This run uses the ASAP7 PDK with modified .lib files. The gates' delay, capacitance and power values were changed, so the results differ from those of the original ASAP7. The other PDK files (.lef, .gds, wire RC) are unchanged.

File: src/rtl/avl_arbiter.sv
// Two-port (instruction/data) request arbiter in front of the Avalon-MM bridge.
// Define AVL_ARB_ROUND_ROBIN_EN to replace fixed data priority with alternating tie-breaks.
module avl_arbiter (
    input  logic        clock,
    input  logic        reset,
    input  logic        imem_valid,
    input  logic [31:0] imem_addr,
    output logic [31:0] imem_rdata,
    output logic        imem_ready,
    input  logic        dmem_valid,
    input  logic [31:0] dmem_addr,
    input  logic [31:0] dmem_wdata,
    input  logic [3:0]  dmem_wstrb,
    output logic [31:0] dmem_rdata,
    output logic        dmem_ready,
    output logic        mem_valid,
    output logic        mem_instr,
    output logic [31:0] mem_addr,
    output logic [31:0] mem_wdata,
    output logic [3:0]  mem_wstrb,
    input  logic [31:0] mem_rdata,
    input  logic        mem_ready
);

    typedef enum logic [1:0] {IDLE, BUSY_I, BUSY_D} state_t;

    state_t      state, state_next;
    logic        ipend_vld, dpend_vld;
    logic [31:0] ipend_addr, dpend_addr, dpend_wdata;
    logic [3:0]  dpend_wstrb;
    logic        grant_i, grant_d;
    logic        tie_to_i;

`ifdef AVL_ARB_ROUND_ROBIN_EN
    logic last_grant_d;

    // Resets to "data", so the first tie after reset goes to instruction.
    always_ff @(posedge clock) begin
        if (!reset)       last_grant_d <= 1'b1;
        else if (grant_i) last_grant_d <= 1'b0;
        else if (grant_d) last_grant_d <= 1'b1;
    end

    assign tie_to_i = last_grant_d;
`else
    assign tie_to_i = 1'b0;
`endif

    // A valid while the slot is still occupied is a protocol violation and is dropped.
    always_ff @(posedge clock) begin
        if (!reset) begin
            ipend_vld  <= 1'b0;
            ipend_addr <= '0;
        end else if (imem_valid && !ipend_vld) begin
            ipend_vld  <= 1'b1;
            ipend_addr <= imem_addr;
        end else if (grant_i) begin
            ipend_vld  <= 1'b0;
        end
    end

    always_ff @(posedge clock) begin
        if (!reset) begin
            dpend_vld   <= 1'b0;
            dpend_addr  <= '0;
            dpend_wdata <= '0;
            dpend_wstrb <= '0;
        end else if (dmem_valid && !dpend_vld) begin
            dpend_vld   <= 1'b1;
            dpend_addr  <= dmem_addr;
            dpend_wdata <= dmem_wdata;
            dpend_wstrb <= dmem_wstrb;
        end else if (grant_d) begin
            dpend_vld   <= 1'b0;
        end
    end

    always_ff @(posedge clock) begin
        if (!reset) state <= IDLE;
        else        state <= state_next;
    end

    always_comb begin
        state_next = state;
        case (state)
            IDLE: begin
                if (grant_i)      state_next = BUSY_I;
                else if (grant_d) state_next = BUSY_D;
            end
            BUSY_I, BUSY_D: if (mem_ready) state_next = IDLE;
            default: state_next = IDLE;
        endcase
    end

    always_comb begin
        grant_i    = 1'b0;
        grant_d    = 1'b0;
        mem_valid  = 1'b0;
        mem_instr  = 1'b0;
        mem_addr   = '0;
        mem_wdata  = '0;
        mem_wstrb  = '0;
        imem_ready = 1'b0;
        imem_rdata = '0;
        dmem_ready = 1'b0;
        dmem_rdata = '0;
        case (state)
            IDLE: begin
                if (ipend_vld && dpend_vld) begin
                    grant_i = tie_to_i;
                    grant_d = !tie_to_i;
                end else begin
                    grant_i = ipend_vld;
                    grant_d = dpend_vld;
                end
                if (grant_i) begin
                    mem_valid = 1'b1;
                    mem_instr = 1'b1;
                    mem_addr  = ipend_addr;
                end else if (grant_d) begin
                    mem_valid = 1'b1;
                    mem_addr  = dpend_addr;
                    mem_wdata = dpend_wdata;
                    mem_wstrb = dpend_wstrb;
                end
            end
            BUSY_I: if (mem_ready) begin
                imem_ready = 1'b1;
                imem_rdata = mem_rdata;
            end
            BUSY_D: if (mem_ready) begin
                dmem_ready = 1'b1;
                dmem_rdata = mem_rdata;
            end
            default: ;
        endcase
    end

endmodule
File: config.mk
export PLATFORM = asap7
export DESIGN_NAME = avl_arbiter
export DESIGN_NICKNAME = d
export VERILOG_FILES = /design/src/rtl/avl_arbiter.sv
export SDC_FILE = /design/constraint.sdc
export NUM_CORES = 1
export LEC_CHECK = 0
export ABC_AREA = 0
export BUFFER_PORTS_ARGS = -buffer_cell BUFx4_ASAP7_75t_R
export CAP_MARGIN = 20
export CORE_MARGIN = 1
export CORE_UTILIZATION = 45
export CORNER = TC
export DETAILED_ROUTE_END_ITERATION = 12
export GPL_ROUTABILITY_DRIVEN = 0
export PLACE_DENSITY = 0.78
export SLEW_MARGIN = 20
export SYNTH_ARGS = -nofsm -noshare
export SYNTH_HDL_FRONTEND = slang
export SYNTH_SLANG_ARGS = --single-unit
export TC_NLDM_LIB_FILES = /design/modified/asap7sc7p5t_AO_RVT_TT_nldm_211120.lib /design/modified/asap7sc7p5t_INVBUF_RVT_TT_nldm_220122.lib /design/modified/asap7sc7p5t_OA_RVT_TT_nldm_211120.lib /design/modified/asap7sc7p5t_SIMPLE_RVT_TT_nldm_211120.lib /design/modified/asap7sc7p5t_SEQ_RVT_TT_nldm_220123.lib
File: constraint.sdc
# times in ps, capacitances in fF
create_clock -name clock -period 180 [get_ports clock]
set_clock_uncertainty 5 [all_clocks]
set_input_delay 9 -clock clock [delete_from_list [all_inputs] [get_ports clock]]
set_output_delay 9 -clock clock [all_outputs]
set_load 1 [all_outputs]
File: asap7_excerpts/config.mk
# Some lines of asap7/config.mk
# A value set with ?= is a default, which the design's own settings replace.
export DONT_USE_CELLS          = *x1p*_ASAP7* *xp*_ASAP7*
export DONT_USE_CELLS          += SDF* ICG*
export PLACE_DENSITY ?= 0.60
export MIN_ROUTING_LAYER       ?= M2
export MIN_CLK_ROUTING_LAYER   ?= M4
export MAX_ROUTING_LAYER       ?= M7
File: asap7_excerpts/tech.lef
# Some lines of asap7/lef/asap7_tech_1x_201209.lef
LAYER M2
  TYPE ROUTING ;
  DIRECTION HORIZONTAL ;
  WIDTH 0.018 ;
  PITCH 0.045 0.036 ;
END M2
LAYER M3
  TYPE ROUTING ;
  DIRECTION VERTICAL ;
  PITCH 0.036 ;
  WIDTH 0.018 ;
END M3
LAYER M4
  TYPE ROUTING ;
  DIRECTION HORIZONTAL ;
  PITCH 0.048 ;
  WIDTH 0.024 ;
END M4
LAYER M5
  TYPE ROUTING ;
  DIRECTION VERTICAL ;
  PITCH 0.048 ;
  WIDTH 0.024 ;
END M5
LAYER M6
  TYPE ROUTING ;
  DIRECTION HORIZONTAL ;
  PITCH 0.064 ;
  WIDTH 0.032 ;
END M6
LAYER M7
  TYPE ROUTING ;
  DIRECTION VERTICAL ;
  PITCH 0.064 ;
  WIDTH 0.032 ;
  TYPE ROUTING ;
  DIRECTION VERTICAL ;
END M7
# Some lines of asap7/lef/asap7sc7p5t_28_R_1x_220121a.lef
SITE asap7sc7p5t
  CLASS CORE ;
  SIZE 0.054 BY 0.270 ;
END asap7sc7p5t
File: asap7_excerpts/setRC.tcl
# Some lines of asap7/setRC.tcl
# kohm/um and fF/um, for estimates until the routed wires are extracted.
set_layer_rc -layer M2 -resistance 4.62311E-02 -capacitance 1.84542E-01
set_layer_rc -layer M3 -resistance 3.63251E-02 -capacitance 1.53955E-01
set_layer_rc -layer M4 -resistance 2.03083E-02 -capacitance 1.89434E-01
set_layer_rc -layer M5 -resistance 1.93005E-02 -capacitance 1.71593E-01
set_layer_rc -layer M6 -resistance 1.18619E-02 -capacitance 1.76146E-01
set_layer_rc -layer M7 -resistance 1.25311E-02 -capacitance 1.47030E-01
set_wire_rc -signal -resistance 3.23151E-02 -capacitance 1.73323E-01
set_wire_rc -clock -resistance 5.13971E-02 -capacitance 1.44549E-01
File: asap7_excerpts/modified/cells.lib
/* modified .lib (not the original values) */
/* Excerpt of the modified library that the flow read. It holds, for a selection of cell families,
   the type with the most total area after synthesis of the first run. Some cells of the worst setup
   path after layout of the first run are included. Some of that path's arcs have their delay table,
   with only the index points near the path's slews and loads. The other tables are samples, cut to
   their first index points. All files have the units and conditions of the first. Other cells,
   attributes and tables are omitted. */
/* /design/modified/asap7sc7p5t_AO_RVT_TT_nldm_211120.lib (modified) */
library (asap7sc7p5t_AO_RVT_TT_nldm_211120) {
  delay_model : table_lookup;
  capacitive_load_unit (1,ff);
  leakage_power_unit : "1pW";
  time_unit : "1ps";
  voltage_unit : "1V";
  nom_voltage : 0.7;
  lu_table_template (delay_template_7x7_x1) {
    variable_1 : input_net_transition;
    variable_2 : total_output_net_capacitance;
  }
  cell (AOI21x1_ASAP7_75t_R) {
    area : 0.11664;
    leakage_power () {
      value : 128.229;
    }
    pin (Y) {
      direction : output;
      function : "(!A1 * !B) + (!A2 * !B)";
      timing () {
        related_pin : "A1";
        timing_sense : negative_unate;
        timing_type : combinational;
        cell_rise (delay_template_7x7_x1) {
          index_1 ("5, 10");
          index_2 ("0.36, 0.72, 1.44");
          values ( \
            "6.49695, 7.71196, 10.0466", \
            "7.48865, 8.69213, 11.0407" \
          );
        }
      }
    }
    pin (A1) {
      direction : input;
      capacitance : 0.823265;
    }
    pin (A2) {
      direction : input;
      capacitance : 0.712834;
    }
    pin (B) {
      direction : input;
      capacitance : 0.839434;
    }
  }
}
/* /design/modified/asap7sc7p5t_INVBUF_RVT_TT_nldm_220122.lib (modified) */
library (asap7sc7p5t_INVBUF_RVT_TT_nldm_211120) {
  lu_table_template (delay_template_7x7_x1) {
    variable_1 : input_net_transition;
    variable_2 : total_output_net_capacitance;
  }
  power_lut_template (power_template_7x7_x1) {
    variable_1 : input_transition_time;
    variable_2 : total_output_net_capacitance;
  }
  cell (BUFx2_ASAP7_75t_R) {
    area : 0.0729;
    leakage_power () {
      value : 83.2199;
    }
    pin (Y) {
      direction : output;
      function : "A";
      internal_power () {
        related_pin : "A";
        rise_power (power_template_7x7_x1) {
          index_1 ("5, 10, 20");
          index_2 ("1.44, 2.88, 5.76");
          values ( \
            "0.265903, 0.278619, 0.290102", \
            "0.260326, 0.271987, 0.28499", \
            "0.248718, 0.256162, 0.264511" \
          );
        }
      }
    }
    pin (A) {
      direction : input;
      capacitance : 0.470166;
    }
  }
  cell (BUFx4_ASAP7_75t_R) {
    area : 0.10206;
    pin (Y) {
      direction : output;
      function : "A";
      timing () {
        related_pin : "A";
        timing_sense : positive_unate;
        timing_type : combinational;
        cell_fall (delay_template_7x7_x1) {
          index_1 ("5, 10, 20, 40");
          index_2 ("2.88, 5.76");
          values ( \
            "24.3979, 27.7891", \
            "25.9415, 29.3129", \
            "29.2694, 32.6525", \
            "36.1878, 39.5667" \
          );
        }
      }
    }
    pin (A) {
      direction : input;
      capacitance : 0.474101;
    }
  }
  cell (INVx1_ASAP7_75t_R) {
    area : 0.04374;
    leakage_power () {
      value : 36.3227;
    }
    pin (Y) {
      direction : output;
      function : "!A";
      timing () {
        related_pin : "A";
        timing_sense : negative_unate;
        timing_type : combinational;
        cell_rise (delay_template_7x7_x1) {
          index_1 ("5, 10");
          index_2 ("0.72, 1.44");
          values ( \
            "7.73601, 11.0222", \
            "9.74328, 13.0098" \
          );
        }
      }
    }
    pin (A) {
      direction : input;
      capacitance : 0.533138;
    }
  }
}
/* /design/modified/asap7sc7p5t_OA_RVT_TT_nldm_211120.lib (modified) */
library (asap7sc7p5t_OA_RVT_TT_nldm_211120) {
  lu_table_template (delay_template_7x7_x1) {
    variable_1 : input_net_transition;
    variable_2 : total_output_net_capacitance;
  }
  power_lut_template (power_template_7x7_x1) {
    variable_1 : input_transition_time;
    variable_2 : total_output_net_capacitance;
  }
  cell (OA211x2_ASAP7_75t_R) {
    area : 0.11664;
    leakage_power () {
      value : 155.277;
    }
    pin (Y) {
      direction : output;
      function : "(A1 * B * C) + (A2 * B * C)";
      timing () {
        related_pin : "A1";
        timing_sense : positive_unate;
        timing_type : combinational;
        cell_rise (delay_template_7x7_x1) {
          index_1 ("5, 10");
          index_2 ("1.44, 2.88, 5.76");
          values ( \
            "25.5282, 29.5909, 36.374", \
            "26.8955, 30.9633, 37.7383" \
          );
        }
      }
      internal_power () {
        related_pin : "C";
        when : "(!A1 * A2 * B)";
        rise_power (power_template_7x7_x1) {
          index_1 ("5, 10");
          index_2 ("1.44, 2.88, 5.76");
          values ( \
            "0.284624, 0.293973, 0.305918", \
            "0.281642, 0.291202, 0.303968" \
          );
        }
      }
    }
    pin (A1) {
      direction : input;
      capacitance : 0.380712;
    }
    pin (A2) {
      direction : input;
      capacitance : 0.403188;
    }
    pin (B) {
      direction : input;
      capacitance : 0.307173;
    }
    pin (C) {
      direction : input;
      capacitance : 0.315474;
    }
  }
}
/* /design/modified/asap7sc7p5t_SIMPLE_RVT_TT_nldm_211120.lib (modified) */
library (asap7sc7p5t_SIMPLE_RVT_TT_nldm_211120) {
  lu_table_template (delay_template_7x7_x1) {
    variable_1 : input_net_transition;
    variable_2 : total_output_net_capacitance;
  }
  cell (AND3x1_ASAP7_75t_R) {
    area : 0.08748;
    leakage_power () {
      value : 91.6916;
    }
    pin (Y) {
      direction : output;
      function : "(A * B * C)";
      timing () {
        related_pin : "A";
        timing_sense : positive_unate;
        timing_type : combinational;
        cell_rise (delay_template_7x7_x1) {
          index_1 ("5, 10, 20");
          index_2 ("0.72, 1.44, 2.88");
          values ( \
            "18.6177, 21.8328, 27.3311", \
            "19.7192, 22.9744, 28.4095", \
            "22.1553, 25.317, 30.8057" \
          );
        }
      }
    }
    pin (A) {
      direction : input;
      capacitance : 0.613345;
    }
    pin (B) {
      direction : input;
      capacitance : 0.575136;
    }
    pin (C) {
      direction : input;
      capacitance : 0.574382;
    }
  }
  cell (NAND2x1_ASAP7_75t_R) {
    area : 0.08748;
    leakage_power () {
      value : 120.431;
    }
    pin (Y) {
      direction : output;
      function : "(!A) + (!B)";
    }
    pin (A) {
      direction : input;
      capacitance : 0.762441;
    }
    pin (B) {
      direction : input;
      capacitance : 0.762555;
    }
  }
  cell (NAND2x2_ASAP7_75t_R) {
    area : 0.1458;
    pin (Y) {
      direction : output;
      function : "(!A) + (!B)";
      timing () {
        related_pin : "A";
        timing_sense : negative_unate;
        timing_type : combinational;
        cell_rise (delay_template_7x7_x1) {
          index_1 ("5, 10");
          index_2 ("1.44, 2.88");
          values ( \
            "10.8234, 14.0113", \
            "12.6016, 15.746" \
          );
        }
      }
    }
    pin (A) {
      direction : input;
      capacitance : 1.47998;
    }
    pin (B) {
      direction : input;
      capacitance : 1.57043;
    }
  }
  cell (NOR2x1_ASAP7_75t_R) {
    area : 0.08748;
    leakage_power () {
      value : 49.2377;
    }
    pin (Y) {
      direction : output;
      function : "(!A * !B)";
      timing () {
        related_pin : "B";
        timing_sense : negative_unate;
        timing_type : combinational;
        cell_fall (delay_template_7x7_x1) {
          index_1 ("5, 10, 20");
          index_2 ("0.72, 1.44");
          values ( \
            "7.80933, 10.4306", \
            "9.51393, 12.1188", \
            "12.2662, 15.5758" \
          );
        }
      }
    }
    pin (A) {
      direction : input;
      capacitance : 1.06144;
    }
    pin (B) {
      direction : input;
      capacitance : 1.07821;
    }
  }
  cell (OR2x2_ASAP7_75t_R) {
    area : 0.08748;
    leakage_power () {
      value : 163.703;
    }
    pin (Y) {
      direction : output;
      function : "(A) + (B)";
    }
    pin (A) {
      direction : input;
      capacitance : 0.450978;
    }
    pin (B) {
      direction : input;
      capacitance : 0.46348;
    }
  }
  cell (OR2x6_ASAP7_75t_R) {
    area : 0.17496;
    pin (Y) {
      direction : output;
      function : "(A) + (B)";
      timing () {
        related_pin : "A";
        timing_sense : positive_unate;
        timing_type : combinational;
        cell_rise (delay_template_7x7_x1) {
          index_1 ("10, 20");
          index_2 ("5.76, 11.52");
          values ( \
            "26.6048, 31.7336", \
            "30.5651, 35.6498" \
          );
        }
      }
    }
    pin (A) {
      direction : input;
      capacitance : 0.904916;
    }
    pin (B) {
      direction : input;
      capacitance : 0.892599;
    }
  }
}
/* /design/modified/asap7sc7p5t_SEQ_RVT_TT_nldm_220123.lib (modified) */
library (asap7sc7p5t_SEQ_RVT_TT_nldm_220123) {
  lu_table_template (delay_template_7x7) {
    variable_1 : input_net_transition;
    variable_2 : total_output_net_capacitance;
  }
  power_lut_template (passive_power_template_7x1) {
    variable_1 : input_transition_time;
  }
  cell (DFFHQNx1_ASAP7_75t_R) {
    area : 0.2916;
    leakage_power () {
      value : 170.005;
    }
    pin (QN) {
      direction : output;
      function : "IQN";
      timing () {
        related_pin : "CLK";
        timing_sense : non_unate;
        timing_type : rising_edge;
        cell_fall (delay_template_7x7) {
          index_1 ("10, 20, 40");
          index_2 ("0.72, 1.44");
          values ( \
            "44.7785, 49.7482", \
            "47.8864, 52.8574", \
            "53.2421, 58.2055" \
          );
        }
      }
    }
    pin (CLK) {
      direction : input;
      capacitance : 0.389284;
      internal_power () {
        when : "(!D * !QN)";
        fall_power (passive_power_template_7x1) {
          index_1 ("5, 10, 20");
          values ( \
            "0.711558, 0.707302, 0.699987" \
          );
        }
      }
    }
    pin (D) {
      direction : input;
      capacitance : 0.458234;
    }
    ff (IQN,IQNN) {
      clocked_on : "CLK";
      next_state : "!D";
    }
  }
}
(results with the modified .lib)
# Word-level counts from Yosys, hierarchy flattened

Cells that the tools add are included.

Add/subtract/negate cells: 0
Multipliers: 0
Div/mod/pow operators: 0
$lt $le $gt $ge: 0
Eq/ne operators: 4
Shift operators: 0
Muxes and demuxes: 34
Bitwise gates (word level): 0
Reductions and logical operators: 10

Operators with widths:

| kind                                                            | number |
|---|---|
| 32-bit two-way mux                                              | 9 |
| 1-bit two-way mux                                               | 18 |
| 4-bit two-way mux                                               | 3 |
| 2-bit two-way mux                                               | 3 |
| 2-bit case mux with 2 select lines                              | 1 |
| 2-bit nonzero test                                              | 2 |
| 1-bit logical AND                                               | 3 |
| 3-bit inequality test, second input constant                    | 1 |
| 2-bit by 1-bit == test with 1-bit output, second input constant | 1 |
| 2-bit == test, second input constant                            | 1 |
| 1-bit zero test                                                 | 2 |
| 2-bit zero test                                                 | 1 |
| 2-bit inequality test, second input constant                    | 1 |
| 2-bit AND reduction                                             | 1 |
| 2-bit OR reduction                                              | 1 |

Bits in registers: 104
Bits in latches: 0
RAM bits: 0
ROM bits: 0
Input bits: 137
Logic and storage cells: 55
Memories kept: 0

# Logic depth before layout (Yosys ltp)

Gate-level depths: netlist of the first run.

Word-level depth: 7
Gate-level depth with buffers: 6

# Worst setup path before layout of the first run

No wires, ideal clock.

Path kind: register to register
From: register state[1]
To: register dpend_vld
Library setup time: 12.6 ps
Arrival time: 185.1 ps
Data required time: 162.4 ps
Slack: -22.7 ps
Cell stages (with the launch flop): 6
Path buffers: 2
Cell sequence: DFFHQNx1 NAND2x2 OR2x2 BUFx6f OA211x2 BUFx2

Cells in the longest elaborated chain, start to end: 3

Ends and longest elaborated chain:

| element                             | line | source |
|---|---|---|
| start, declared                     | 27   | `state_t state, state_next;` |
| start signal, assigned              | 80   | `else state <= state_next;` |
| 2-bit zero test                     | 107  | `case (state)` |
| 1-bit two-way mux                   | 107  |  |
| 2-bit nonzero test (no source line) | n/a  |  |
| end signal, assigned                | 64   | `dpend_vld <= 1'b0;` |
| end signal, assigned                | 69   | `dpend_vld <= 1'b1;` |
| end signal, assigned                | 74   | `dpend_vld <= 1'b0;` |
| end, declared                       | 28   | `logic ipend_vld, dpend_vld;` |

Every way passes these cells.
A chain may end at the register's enable or synchronous reset.

# Worst setup path in the final report of the first run

From: register state[0]
To: output mem_wdata[27]

Cells in the longest elaborated chain, start to end: 2

Ends and longest elaborated chain:

| element            | line | source |
|---|---|---|
| 2-bit zero test    | 107  |  |
| 32-bit two-way mux | 107  |  |
| end, declared      | 19   | `output logic [31:0] mem_wdata,` |

Every way passes these cells.

# Use of the excerpt's cells after synthesis of the first run

Cells by type:

| cell            | number | area of all instances (um^2) |
|---|---|---|
| DFFHQNx1        | 104    | 30.326 |
| OA211x2         | 102    | 11.897 |
| BUFx2           | 156    | 11.372 |
| NAND2x1         | 102    | 8.923 |
| AND3x1          | 67     | 5.861 |
| AOI21x1         | 33     | 3.849 |
| NOR2x1          | 38     | 3.324 |
| OR2x2           | 33     | 2.887 |
| NAND2x2         | 3      | 0.437 |
| INVx1           | 4      | 0.175 |
| other types (7) | 46     | 4.287 |
| total           | 688    | 83.339 |

# Cell delays on the worst setup path of the routed design of the first run

With extracted wires. A load is pins plus wire; the timer also models wire resistance, so a delay can differ from the table's value at that load.

Path kind: register to output
Launch clock arrival: 60.0 ps

Arc by arc:

| cell     | timing arc | edge in and out | input wire delay (ps) | input transition (ps) | load capacitance (fF) | arc delay (ps) |
|---|---|---|---|---|---|---|
| DFFHQNx1 | CLK to QN  | rise to fall    | 0.0                   | 27.6                  | 1.17                  | 53.0 |
| BUFx3    | A to Y     | fall to fall    | 0.1                   | 21.3                  | 1.74                  | 21.2 |
| NAND2x2  | A to Y     | fall to rise    | 0.3                   | 8.4                   | 1.72                  | 12.6 |
| OR2x6    | A to Y     | rise to rise    | 0.2                   | 14.9                  | 7.81                  | 30.0 |
| BUFx12f  | A to Y     | rise to rise    | 1.1                   | 20.7                  | 17.07                 | 21.9 |
| NOR2x1   | B to Y     | rise to fall    | 2.0                   | 19.8                  | 1.10                  | 13.9 |
| BUFx4    | A to Y     | fall to fall    | 0.2                   | 18.2                  | 1.51                  | 27.0 |

Arrival time: 243.6 ps
Data required time: 166.0 ps
Slack: -77.6 ps

(results with the modified .lib)
==> results of run 1 <==
per-layer routing:
metal | up-vias | routed length [µm] | track usage, % | part of all wire [%]
M7 | - | 0 | 0 | 0
M6 | 0 | 0 | 0 | 0
M5 | 0 | 115 | 3.80 | 4.2
M4 | 123 | 312 | 4.48 | 11
M3 | 646 | 1390 | 28.1 | 50
M2 | 4355 | 940 | 26.9 | 34
M1 | 3081 | - | - | -
synth_stat cells:
cell type  instances  area share, %
AOI21x1           33            4.6
AND2x2             2           0.21
DFFHQNx1         104             36
AND4x1             2           0.24
NAND2x2            3           0.52
OAI21x1            1           0.14
NAND2x1          102             11
OA211x2          102             14
NOR2x1            38            4.0
AND3x1            67            7.0
INVx1              4           0.21
BUFx3              4           0.42
OR2x2             33            3.5
BUFx4f             3           0.42
BUFx6f             2           0.35
BUFx2            156             14
OR3x1             32            3.4
sequential cells by signal, indices dropped and copies added (netlist names):
name,cells
dpend_addr,32
dpend_vld,1
dpend_wdata,32
dpend_wstrb,4
ipend_addr,32
ipend_vld,1
state,2
stage by stage:
step | setup TNS (ps) | worst slack [ps] | util [%]
after global placement | -1090 | -10.9 | 58.0
after CTS | -12180 | -76.0 | 73.0
final | -13471 | -77.6 | 75.6
after global routing | -15395 | -86.3 | 75.6
after floorplan | -1532 | -20.9 | -
after detailed placement | -1300 | -13.5 | 58.0
placed cells by master, fill, tap and decap left out, drive strengths merged:
| cell | n |
|---|---|
| NOR2 | 38 |
| OA211 | 102 |
| INV | 9 |
| DFFHQN | 104 |
| OR2 | 33 |
| NAND2 | 105 |
| AND3 | 67 |
| OAI21 | 1 |
| BUF | 585 |
| AND2 | 2 |
| AOI21 | 33 |
| OR3 | 32 |
| AND4 | 2 |
| CKINVDC | 1 |
cell type report:
class | count | area, µm² | share of cell area (%)
Clock buffer | 10 | 1.09 | 0.791
Clock inverter | 6 | 0.831 | 0.601
Inverter | 4 | 0.277 | 0.200
Multi-Input combinational cell | 415 | 42.7 | 30.9
Sequential cell | 104 | 30.3 | 21.9
Tap cell | 100 | 2.92 | 2.11
Timing Repair Buffer | 575 | 60.1 | 43.5
repair_timing:
action                     in CTS  in global routing
hold endpoints to repair      104                  5
cloned                         29                  6
setup endpoints to repair     223                239
gates resized for setup       199                 69
hold buffers                  199                  9
pin swaps                      34                 22
setup buffers                  13                 15
report_power, final:
part	leakage [nW]	switching [mW]	total (mW)	internal (mW)
clock network	1.34	0.223	0.427	0.205
registers	17.4	0.0470	0.986	0.939
logic	94.0	0.266	0.941	0.676
logic make-up after synthesis:
kind of cell	Yosys count
buffers and inverters	169
AOI/OAI and AO/OA	136
and+or+nand+nor	279
DFF	104
worst paths after layout:
check	start	end	slack [ps]	depth (start not counted)
worst max-delay path	state[0]	mem_wdata[27]	-78	6
worst min-delay path	dmem_addr[27]	dpend_addr[27]	8	4
worst max register to register	dpend_vld	dpend_addr[15]	-61	9
worst min register to register	dpend_addr[1]	dpend_addr[1]	71	2
worst max-delay path, cell delays in order (launching register included):
cell and delay (ps):
DFFHQNx1 53, BUFx3 21, NAND2x2 13, OR2x6 30
BUFx12f 22, NOR2x1 14, BUFx4 27
==> results.yml, run 1 <==
yosys:
  yosysWarnings: 1
  synth_comb_area_leader: "simple AND/OR/NAND/NOR gates"
  synth_simple_gate_area_share_pct: 29.5
  synth_compound_area_share_pct: 19.0
  ys_ff_latch: 104
  synth-xor-area-share_pct: 0
  synth_area_um2: 83.3
  postSynthAreaPerCell_um2: 0.121
  syn_inst: 688
  ys_seq_area_share_pct: 36.4
  synth_nets: 825
  synth_fa_ha_area_share_pct: 0
  synth.distinct_cells: 17
cts:
  htree_levels: 3
  cts.clk_slew.worst_paths_ps: 29
  cts_tree: "done"
  numCtsBuffers: 9
  cts.sinks: 104
  cts_buffer_depth: 2
  cts_root_buffer: "BUFx4"
  clk_latency_ps: 60
cells_and_area:
  drive_gt1_share_pct: 68.9
  area_delta_synth_final_pct: 65.9
  fillers: 723
  final_nets: 1246
  antenna_cells: 0
  design_area_um2: 138
  fin_cells: 1214
timing:
  worst_slack_ps: -77.6
  min_period_over_period_pct: 143
  worst_slew_pin_slew_ps: 76.9
  rsz0062_at_grt: "true"
  hold_slack_ps: 8.02
  setup_viol: 238
  max_freq_ghz: 3.88
  hold_viol: 0
  finalMaxSlewViolations: 0
  final.min_clock_period_ps: 258
  slew-limit-headroom_pct: 76.0
global_routing:
  grt_start_max_net_pins: 53
  overflow: 0
  grt_usage_pct: 13.1
  grt_pass1_wl_mm: 4.10
  first_global_vias: 7844
setup_path:
  cp_data_arrival_time_ps: 244
  cp_max_fo: 8
  critPathKind: "reg -> out"
  critPathCaptureType: "primary output"
  required_ps: 166
  startpoint_type: "register"
die:
  start_util_pct: 45.5
  dieArea_um2: 244
  die_y_um: 15.6
  core_um2: 183
  rows: 50
  die_w_um: 15.6
  io_pins: 273
outcome:
  violations: "negative setup slack"
  status: "finished, violations left"
placement:
  hpwl_mm: 1.65
  io_buffers: 272
  placed_cells: 934
  dpl_cell_area_um2: 106
pwr:
  p_per_area_nw_per_um2: 17000
  peakVddDrop_uv: 7930
  power.total_mw: 2.35
  p_leak_nw: 113
detailed_routing:
  wirelength_mm: 2.76
  antenna_left: 0
  drtIter0Drc: 100
  viasPerCell: 6.76
  drc_errors: 0
  first_pass_iters: 4
  num_vias: 8205
  wl_per_cell_um: 2.28
flow_run:
  maxCapViolations: 0
worst_hold_path:
  hp-class: "in -> reg"
Note: power is estimated with default switching activity, not from simulation.
==> run 2: changes to the inputs <==
GPL_ROUTABILITY_DRIVEN = not set   (was 0)
SETUP_SLACK_MARGIN = 2.0   (was not set)
(results with the modified .lib)
==> results.yml, run 2 (same netlist as run 1, synthesis figures left out) <==
outcome:
  status: "finished, violations left"
  violations: "negative setup slack"
setup_path:
  startpoint_type: "register"
  cp_max_fo: 8
  reg2regPathDepth: 7
  critPathCaptureType: "primary output"
  cp_data_arrival_time_ps: 250
  required_ps: 166
  critPathKind: "reg -> out"
placement:
  gp_congestion: 0.604
  io_buffers: 272
  dpl_cell_area_um2: 108
  hpwl_mm: 1.70
cts:
  htree_levels: 3
  clk_latency_ps: 61
  cts_buffer_depth: 2
  cts_root_buffer: "BUFx4"
  cts.sinks: 104
  cts_tree: "done"
  cts.clk_slew.worst_paths_ps: 32
  numCtsBuffers: 9
timing:
  worst_slack_ps: -84.3
  finalMaxSlewViolations: 0
  min_period_over_period_pct: 147
  rsz0062_at_grt: "true"
  max_freq_ghz: 3.78
  hold_slack_ps: 4.73
  final.min_clock_period_ps: 264
  slew-limit-headroom_pct: 80.1
  setup_viol: 238
  worst_slew_pin_slew_ps: 63.8
  hold_viol: 0
cells_and_area:
  reg.largest.list: "dpend_addr: 32 flops, dpend_wdata: 32 flops, ipend_addr: 32 flops"
  seq_area_um2: 30.3
  drive_gt1_share_pct: 68.7
  final_nets: 1253
  area_delta_synth_final_pct: 68.4
  antenna_cells: 0
  final_cell_mix: "206 x BUFx2, 182 x BUFx4, 104 x DFFHQNx1"
  design_area_um2: 140
  fillers: 683
  multi_input_area_um2: 42.5
  final_common_cell: "BUFx2"
die:
  die_w_um: 15.6
  core_um2: 183
  io_pins: 273
  die_y_um: 15.6
  start_util_pct: 45.5
  rows: 50
  dieArea_um2: 244
detailed_routing:
  first_pass_iters: 4
  num_vias: 8180
  antenna_left: 0
  viasPerCell: 6.70
  wl_per_cell_um: 2.24
  drtIter0Drc: 193
  wirelength_mm: 2.73
  drc_errors: 0
global_routing:
  first_global_vias: 7916
  grt_start_max_net_pins: 38
  overflow: 0
  grt_pass1_wl_mm: 4.02
  grt_usage_pct: 12.8
pwr:
  power.total_mw: 2.41
  peakVddDrop_uv: 7150
  p_leak_nw: 116
  p_per_area_nw_per_um2: 17100
worst_hold_path:
  hp-class: "in -> reg"
  whs_path_depth: 4
flow_run:
  maxCapViolations: 0
-- run 2: area by class of cell --
type                            instances  share of cell area (%)
Sequential cell                       104                    21.6
Clock buffer                           10                   0.800
Multi-Input combinational cell        415                    30.3
Clock inverter                          6                   0.706
Timing Repair Buffer                  582                    44.3
Inverter                                4                   0.197
Tap cell                              100                    2.08
-- run 2: repair_timing --
item                       4_1_cts  5_1_grt
hold endpoints to repair       103        2
resized for setup              211       92
pin swaps                       53       29
cloned                          24        6
setup endpoints to repair      227      240
hold buffers                   203        3
setup buffers                   19        9
-- run 2: power breakdown --
group          switching, mW  total (mW)  internal, mW
Clock                  0.222       0.430         0.208
Sequential            0.0454       0.984         0.939
Combinational          0.271       0.991         0.720
Total                  0.539        2.41          1.87
-- run 2: layer usage --
| metal | global-route usage, % | wire length [µm] | part of all wire, % | vias to the layer above |
|---|---|---|---|---|
| M1 | - | - | - | 3095 |
| M4 | 4.46 | 311 | 11 | 141 |
| M5 | 4.92 | 150 | 5.5 | 2 |
| M2 | 26.2 | 903 | 33 | 4293 |
| M3 | 26.7 | 1370 | 50 | 649 |
| M6 | 0 | 0 | 0 | 0 |
| M7 | 0 | 0 | 0 | - |
-- run 2: through the flow --
stage | cells | util, % | worst slack, ps | TNS, ps
6_report | 1221 | 76.7 | -84.3 | -12270
5_1_grt | 1221 | 76.7 | -94.7 | -14114
4_1_cts | 1209 | 74.0 | -81.7 | -11895
3_5_place_dp | 947 | 59.1 | -17.8 | -2095
3_3_place_gp | 947 | 59.1 | -14.2 | -1731
2_1_floorplan | 688 | - | -20.9 | -1536
-- run 2: critical path, stage by stage, from the launching register on --
cell      delay [ps]
DFFHQNx1          58
BUFx3             23
NAND2x2           12
OR2x6             30
BUFx6f            23
NOR2x1            13
BUFx4             26
-- run 2: path summary, 6_finish.rpt --
kind / slack [ps] / start / endpoint
max: -84 / state[1] / mem_wdata[10]
min: 5 / imem_addr[15] / ipend_addr[15]
max reg2reg: -35 / dpend_vld / dpend_addr[19]
min reg2reg: 71 / state[1] / state[0]
==> run 3: changes to the inputs <==
CELL_PAD_IN_SITES_DETAIL_PLACEMENT = 1   (was not set)
CELL_PAD_IN_SITES_GLOBAL_PLACEMENT = 2   (was not set)
CORE_UTILIZATION = 27   (was 45)
PLACE_DENSITY = not set   (was 0.78)
PLACE_DENSITY_LB_ADDON = 0.1   (was not set)
(results with the modified .lib)
==> results.yml, run 3 (same netlist as run 1, synthesis figures left out) <==
setup_path:
  r2r_start: "dpend_vld"
  setup.reg_to_reg.worst_slack_ps: -48
  critPathCaptureType: "primary output"
  cp_data_arrival_time_ps: 243
  rr_endpoint: "dpend_addr[31]"
  startpoint_type: "register"
  cp_max_fo: 8
  critPathSlowestCell: "DFFHQNx1"
  reg2regPathDepth: 9
  required_ps: 166
  cpPeakStageDelay_ps: 54
  critPathKind: "reg -> out"
  crit_chain: "BUFx3 -> NAND2x2 -> OR2x6 -> BUFx12f -> NOR2x1 -> BUFx4"
detailed_routing:
  num_vias: 7860
  drc_errors: 0
  viasPerCell: 6.26
  wl_m3_mm: 1.38
  wl_per_cell_um: 2.28
  wl_m4_um: 210
  wl_m2_mm: 1.12
  antenna_left: 0
  first_pass_iters: 4
  drtIter0Drc: 75
  wirelength_mm: 2.86
global_routing:
  overflow: 0
  first_global_vias: 7916
  grt_pass1_wl_mm: 4.22
  grt_usage_pct: 8.68
  grt_start_max_net_pins: 35
timing:
  slew-limit-headroom_pct: 80.2
  worst_slack_ps: -76.7
  finalSetupTns_ps: -12554
  min_period_over_period_pct: 143
  rsz0062_at_grt: "true"
  max_freq_ghz: 3.90
  worst_slew_pin_slew_ps: 63.3
  setup_viol: 238
  final.min_clock_period_ps: 257
  finalMaxSlewViolations: 0
  hold_slack_ps: 4.48
  hold_viol: 0
pwr:
  p_per_area_nw_per_um2: 16700
  power.total_mw: 2.37
  p_leak_nw: 116
  peakVddDrop_uv: 4490
placement:
  gp_congestion: 0.555
  post-place-ws_ps: -20.3
  hpwl_mm: 1.90
  dpl_cell_area_um2: 108
  placed_cells: 968
  io_buffers: 272
cells_and_area:
  final_nets: 1260
  drive_gt1_share_pct: 69.7
  design_area_um2: 142
  fin_util_pct: 46.9
  final_cell_mix: "211 x BUFx2, 179 x BUFx4, 104 x DFFHQNx1"
  fin_cells: 1256
  area_delta_synth_final_pct: 70.1
  fillers: 1994
  final_common_cell: "BUFx2"
  antenna_cells: 0
  reg.largest.list: "dpend_addr: 32 flops, dpend_wdata: 32 flops, ipend_addr: 32 flops"
worst_hold_path:
  whs_path_depth: 3
  hold_start: "reset"
  hp-class: "in -> reg"
  hold_end: "state[1]"
outcome:
  status: "finished, violations left"
  violations: "negative setup slack"
cts:
  cts_tree: "done"
  numCtsBuffers: 9
  cts_root_buffer: "BUFx4"
  clk_latency_ps: 60
  cts_buffer_depth: 2
  cts.clk_slew.worst_paths_ps: 26
  cts.sinks: 104
  htree_levels: 3
die:
  die_w_um: 19.6
  die_y_um: 19.6
  dieArea_um2: 383
  io_pins: 273
  start_util_pct: 27.6
  rows: 64
  core_um2: 302
flow_run:
  maxCapViolations: 0
==> run 3: cell type report <==
type / instances / area (µm²) / area share, %
timing repair buffer: 589 / 62.6 / 44.1
multi-input combinational: 415 / 42.8 / 30.2
sequential: 104 / 30.3 / 21.4
tap: 128 / 3.73 / 2.63
clock inverter: 7 / 1.09 / 0.771
clock buffer: 9 / 0.919 / 0.648
inverter: 4 / 0.321 / 0.226
==> run 3: worst max-delay path by stage <==
stage          startpoint              to  slack [ps]  cells after the start
4_1_cts          state[1]    mem_wdata[9]         -79                      6
3_5_place_dp    dpend_vld  dpend_addr[26]         -20                      5
6_report         state[1]   mem_wdata[23]         -77                      6
3_3_place_gp    dpend_vld  dpend_addr[25]         -15                      5
2_1_floorplan    state[1]       dpend_vld         -21                      5
5_1_grt          state[0]    mem_wstrb[2]         -89                      6
==> run 3: power by group <==
part | internal, mW | switching, mW | leakage [nW]
combinational | 0.708 | 0.266 | 97.6
clock | 0.183 | 0.233 | 1.29
sequential | 0.938 | 0.0454 | 17.4
total | 1.83 | 0.545 | 116
==> run 3: critical path, delay by kind of cell, from the launching register on <==
family | cells | cell delay, ps
buffers and inverters | 3 | 66
flip-flops | 1 | 54
AND/OR/NAND/NOR | 3 | 59
==> run 3: routing by layer <==
metal | part of all wire [%] | vias up | GRT usage (%)
M1 | - | 3109 | -
M7 | 0 | - | 0
M3 | 48 | 413 | 17.7
M2 | 39 | 4175 | 18.6
M6 | 0 | 0 | 0
M4 | 7.3 | 163 | 2.89
M5 | 5.3 | 0 | 3.05
==> run 3: timing repair <==
item                                    CTS  global route
cloned                                   24             9
pin swaps                                77            50
setup buffers                            19            17
endpoints found under the setup margin  226           236
gates resized for setup                 234            87
hold buffers                            207             3
endpoints found under the hold margin   103             3
